File: src/rtl/uart_receiver_if.sv
// Receive-side word handshake: the receiver presents data_out/data_valid and
// the consumer answers with data_ready.
interface uart_receiver_if #(
    parameter int WORD_SIZE = 8
);
    logic [WORD_SIZE-1:0] data_out;
    logic                 data_valid;
    logic                 data_ready;

    modport master (output data_out, output data_valid, input data_ready);
    modport slave  (input data_out, input data_valid, output data_ready);
endinterface

File: src/rtl/uart_receiver.sv
// UART 8N1-style receiver with mid-bit sampling and valid/ready word output.
// Build option UART_RX_OVERRUN_EN adds a sticky overrun flag port.
module uart_receiver #(
    parameter int WORD_SIZE   = 8,
    parameter int PULSE_WIDTH = 4,
    parameter int SYNC_STAGES = 2
) (
    input  logic            clk,
    input  logic            rstn,
    input  logic            rx,
    uart_receiver_if.master bus,
    output logic            rx_busy,
`ifdef UART_RX_OVERRUN_EN
    output logic            overrun,
`endif
    output logic            frame_err
);
    localparam int HALF = PULSE_WIDTH / 2;
    localparam int CW   = $clog2(PULSE_WIDTH);
    localparam int BW   = (WORD_SIZE > 2) ? $clog2(WORD_SIZE) : 1;
    localparam logic [CW-1:0] HALF_M1  = CW'(HALF - 1);
    localparam logic [CW-1:0] CNT_LAST = CW'(PULSE_WIDTH - 1);
    localparam logic [BW-1:0] BIT_LAST = BW'(WORD_SIZE - 1);

    typedef enum logic [1:0] {IDLE, START, DATA, STOP} state_t;

    state_t               state;
    logic [CW-1:0]        clk_cnt;
    logic [BW-1:0]        bit_cnt;
    logic [WORD_SIZE-1:0] shift_reg;
    logic [SYNC_STAGES-1:0] sync;
    logic                 rx_s;

    // Preset to idle-high so reset release never looks like a start edge.
    always_ff @(posedge clk or negedge rstn) begin
        if (!rstn) sync <= '1;
        else       sync <= {sync[SYNC_STAGES-2:0], rx};
    end

    assign rx_s    = sync[SYNC_STAGES-1];
    assign rx_busy = (state != IDLE);

    always_ff @(posedge clk or negedge rstn) begin
        if (!rstn) begin
            state          <= IDLE;
            clk_cnt        <= '0;
            bit_cnt        <= '0;
            shift_reg      <= '0;
            bus.data_out   <= '0;
            bus.data_valid <= 1'b0;
            frame_err      <= 1'b0;
`ifdef UART_RX_OVERRUN_EN
            overrun        <= 1'b0;
`endif
        end else begin
            frame_err <= 1'b0;
            if (bus.data_valid && bus.data_ready) begin
                bus.data_valid <= 1'b0;
`ifdef UART_RX_OVERRUN_EN
                overrun        <= 1'b0;
`endif
            end
            case (state)
                IDLE: begin
                    if (!rx_s) begin
                        state   <= START;
                        clk_cnt <= '0;
                    end
                end
                START: begin
                    if (clk_cnt == HALF_M1) begin
                        if (rx_s) begin
                            state <= IDLE;
                        end else begin
                            state   <= DATA;
                            clk_cnt <= '0;
                            bit_cnt <= '0;
                        end
                    end else begin
                        clk_cnt <= clk_cnt + 1'b1;
                    end
                end
                DATA: begin
                    if (clk_cnt == CNT_LAST) begin
                        clk_cnt   <= '0;
                        shift_reg <= {rx_s, shift_reg[WORD_SIZE-1:1]};
                        if (bit_cnt == BIT_LAST) state <= STOP;
                        else                     bit_cnt <= bit_cnt + 1'b1;
                    end else begin
                        clk_cnt <= clk_cnt + 1'b1;
                    end
                end
                STOP: begin
                    // Leave mid stop bit so a back-to-back start edge is not missed.
                    if (clk_cnt == CNT_LAST) begin
                        state   <= IDLE;
                        clk_cnt <= '0;
                        if (rx_s) begin
                            bus.data_out   <= shift_reg;
                            bus.data_valid <= 1'b1;
`ifdef UART_RX_OVERRUN_EN
                            if (bus.data_valid && !bus.data_ready) overrun <= 1'b1;
`endif
                        end else begin
                            frame_err <= 1'b1;
                        end
                    end else begin
                        clk_cnt <= clk_cnt + 1'b1;
                    end
                end
                default: state <= IDLE;
            endcase
        end
    end
endmodule

File: src/flat_wrapper.sv
// flat-port wrapper written by rule: the top's interface ports become plain ports
module uart_receiver_flat 
#(
    parameter int WORD_SIZE   = 8,
    parameter int PULSE_WIDTH = 4,
    parameter int SYNC_STAGES = 2
)
  (clk, rstn, rx, rx_busy, frame_err, bus_data_out, bus_data_valid, bus_data_ready);
  uart_receiver_if #(.WORD_SIZE(WORD_SIZE)) bus_i ();
  input  logic clk;
  input  logic rstn;
  input  logic rx;
  output logic rx_busy;
  output logic frame_err;
  output wire logic [$bits(bus_i.data_out)-1:0] bus_data_out;
  output wire logic [$bits(bus_i.data_valid)-1:0] bus_data_valid;
  input wire logic [$bits(bus_i.data_ready)-1:0] bus_data_ready;
  assign bus_data_out = bus_i.data_out;
  assign bus_data_valid = bus_i.data_valid;
  assign bus_i.data_ready = bus_data_ready;
  uart_receiver #(.WORD_SIZE(WORD_SIZE), .PULSE_WIDTH(PULSE_WIDTH), .SYNC_STAGES(SYNC_STAGES)) u_core (.clk(clk), .rstn(rstn), .rx(rx), .bus(bus_i), .rx_busy(rx_busy), .frame_err(frame_err));
endmodule
File: config.mk
export PLATFORM = ihp-sg13g2
export DESIGN_NAME = uart_receiver_flat
export DESIGN_NICKNAME = d
export VERILOG_FILES = /design/src/rtl/uart_receiver_if.sv /design/src/rtl/uart_receiver.sv /design/src/flat_wrapper.sv
export SDC_FILE = /design/constraint.sdc
export NUM_CORES = 1
export LEC_CHECK = 0
export ABC_AREA = 1
export BUFFER_PORTS_ARGS = -buffer_cell sg13g2_buf_2
export CAP_MARGIN = 20
export CORE_UTILIZATION = 51
export CTS_CLUSTER_SIZE = 8
export DETAILED_ROUTE_END_ITERATION = 12
export MAX_ROUTING_LAYER = Metal4
export PLACE_DENSITY_LB_ADDON = 0.25
export SKIP_CTS_REPAIR_TIMING = 1
export SYNTH_ARGS = -nofsm -noshare
export SYNTH_HDL_FRONTEND = slang
export SYNTH_SLANG_ARGS = --single-unit
File: constraint.sdc
create_clock -name clk -period 0.9 [get_ports clk]
set_input_delay 0.135 -clock clk [delete_from_list [all_inputs] [get_ports clk]]
set_output_delay 0.135 -clock clk [all_outputs]
set_load 0.01 [all_outputs]
==> flow_summary.yaml <==
min_path:
  hold_start: "bus_data_ready"
  whs_path_depth: 2
  min_to: "u_core.bus.data_valid"
  hold_class: "in -> reg"
route:
  drt_first_pass_iters: 4
  ant_nets: 0
  drc: 0
  wl_microns: 3020
  drtIter0Drc: 40
  vias: 910
  vias_per_cell: 5.58
  routedWlPerCell_microns: 18.5
cts:
  cts_sinks: 27
  root_buffer: "buf_2"
  cts_buffers: 5
  htreeDepth: 2
  cts_tree: "built"
  path_clk_slew_ns: 0.07
  clock_path_buffers: 2
  clk_latency_ns: 0.21
grt:
  grt_max_degree: 9
  antenna_found_initial: 0
  grt_first_pass_wirelength_microns: 4900
  grt_use_total_pct: 6.48
  grt_overflow: 0
  first_global_vias: 876
timing:
  period_minus_slack_ns: 0.833
  hold_violations: 0
  tightest_slew_ns: 0.119
  max_freq_mhz: 1200
  rsz0062_at_grt: "yes"
  finalSetupViolations: 0
  drv_fanout: 0
  period_share_pct: 92.6
  finalClockSkew_ns: 0.00778
  slew_violations: 0
  maxSlewHeadroom_pct: 95.3
finish:
  layout_common_cells: "34 x nand2_1, 23 x buf_2, 22 x dfrbpq_1"
  finalNetCount: 168
  drive_above_1_share_pct: 24.5
  multi_input_area_sq_um: 666
  finalNonFillerCells: 163
  final_common_cell: "nand2_1"
  insertedDiodeCount: 0
  final_core_util_pct: 63.1
  syn2layout_area_growth_pct: 14.3
  regArea_sq_um: 1330
  fill_cells: 192
placement:
  placed_cells: 152
  dp_hpwl_microns: 2260
  routabilityCongestion: 0.564
  port_buffers: 14
critical_path:
  crit_type: "reg -> out"
  crit_path_end_kind: "output port"
  r2r_start: "u_core.state[0]"
  r2r-end: "u_core.bus.data_out[3]"
  r2r_setup_slack_ns: 0.07
  crit_required_ns: 0.76
  path_max_fanout: 6
  r2r_cells: 5
  cp-start-kind: "flop"
  cp.arrival_ns: 0.70
logic_synthesis:
  synth.top_cell.area_share_pct: 61.6
  synth.area.top_cells: "dfrbpq_1 62%, nand2_1 11%, o21ai_1 8.0%, inv_1 4.6%, nand3_1 2.1%"
  syn_avg_cell_area_sq_um: 16.8
  syn-instance-count: 128
  syn-cell-area_sq_um: 2150
  ys_seq_area_share_pct: 61.6
  ys_types: 20
  ys_ff_latch: 27
  synth_warnings: 1
  synth_top_cell_by_area: "dfrbpq_1"
  syn-num-nets: 132
pwr:
  power.internal_mw: 2.12
  power_frac_clock_pct: 12.9
  power_density_nw_per_um2: 1120
  switchingPower_uw: 618
  leakage_nw: 104
  pwr-share-seq_pct: 70.2
  peakVddDrop_mv: 25.1
  p_comb_share_pct: 16.9
  sw_frac_of_total_pct: 22.5
floorplanning:
  core_area_sq_um: 3890
  design.die.area_sq_um: 9980
  start_util_pct: 55.2
  die_w_microns: 99.9
  rows: 16
  ios: 15
  fp.dieH_microns: 99.9
  n_tap_cell: 0
flow_run:
  max_cap_viol_count: 0
status:
  status: "completed"
## power groups by stage
stage / Sequential, mW / Clock (mW) / Combinational [mW]
6_report: 1.92 / 0.353 / 0.464
5_1_grt: 1.94 / 0.402 / 0.534
4_1_cts: 1.90 / 0.362 / 0.433
3_5_place_dp: 1.94 / 0 / 0.430
3_3_place_gp: 1.94 / 0 / 0.420
2_1_floorplan: 1.93 / 0 / 0.309
## layout make-up
cell class | instances | area share, %
multi-input cells | 78 | 27.1
flip-flops and latches | 27 | 54.3
inverters | 21 | 5.03
repair buffers | 31 | 11.5
clock inverters | 1 | 0.222
clock buffers | 5 | 1.85
## Yosys cell counts, drive strengths merged
cell	n
nor2	6
nand2	38
a21oi	2
inv	21
nor2b	1
buf	2
and2	1
dfrbpq	27
nor3	3
nand4	1
nand3	5
o21ai	19
a221oi	1
a22oi	1
## layer usage
metal   routed length, microns  global-route usage (%)  vias to the layer above
Metal1                       -                       -                      495
Metal2                    1610                    11.6                      401
Metal3                    1350                    7.49                       14
Metal4                      65                       0                        0
Metal5                       0                       -                        -
## through the flow
| stage | hold WS [ns] | TNS, ns | setup slack, ns | total power, mW | area [sq um] |
|---|---|---|---|---|---|
| 3_3_place_gp | 0.185 | 0 | 0.00612 | 2.36 | 2330 |
| 4_1_cts | 0.0131 | -0.0580 | -0.0269 | 2.70 | 2380 |
| 6_report | 0.0550 | 0 | 0.0666 | 2.74 | 2450 |
| 3_5_place_dp | 0.184 | 0 | 0.0163 | 2.37 | 2330 |
| 2_1_floorplan | 0.184 | 0 | 0.0895 | 2.23 | 2150 |
| 5_1_grt | 0.0239 | -0.0265 | -0.0106 | 2.87 | 2450 |
## worst max-delay path by stage
stage,to,start
3_5_place_dp,u_core.bus.data_out[5],u_core.state[0]
2_1_floorplan,u_core.bus.data_out[0],u_core.state[0]
4_1_cts,rx_busy,u_core.state[0]
5_1_grt,u_core.shift_reg[1],u_core.state[1]
6_report,rx_busy,u_core.state[0]
3_3_place_gp,u_core.bus.data_out[5],u_core.state[0]
## cells by family after synthesis
logic type	synth area share, %
flip-flops	61.6
AND/OR/NAND/NOR	20.8
buffers and inverters	7.52
AO/OA/AOI/OAI	10.1
## critical path, cell delays in order (launching register included)
cell	delay (ns)
dfrbpq_2	0.24
nor2_2	0.10
inv_1	0.07
buf_2	0.09
No activity file was read; power rests on OpenSTA's default activity.
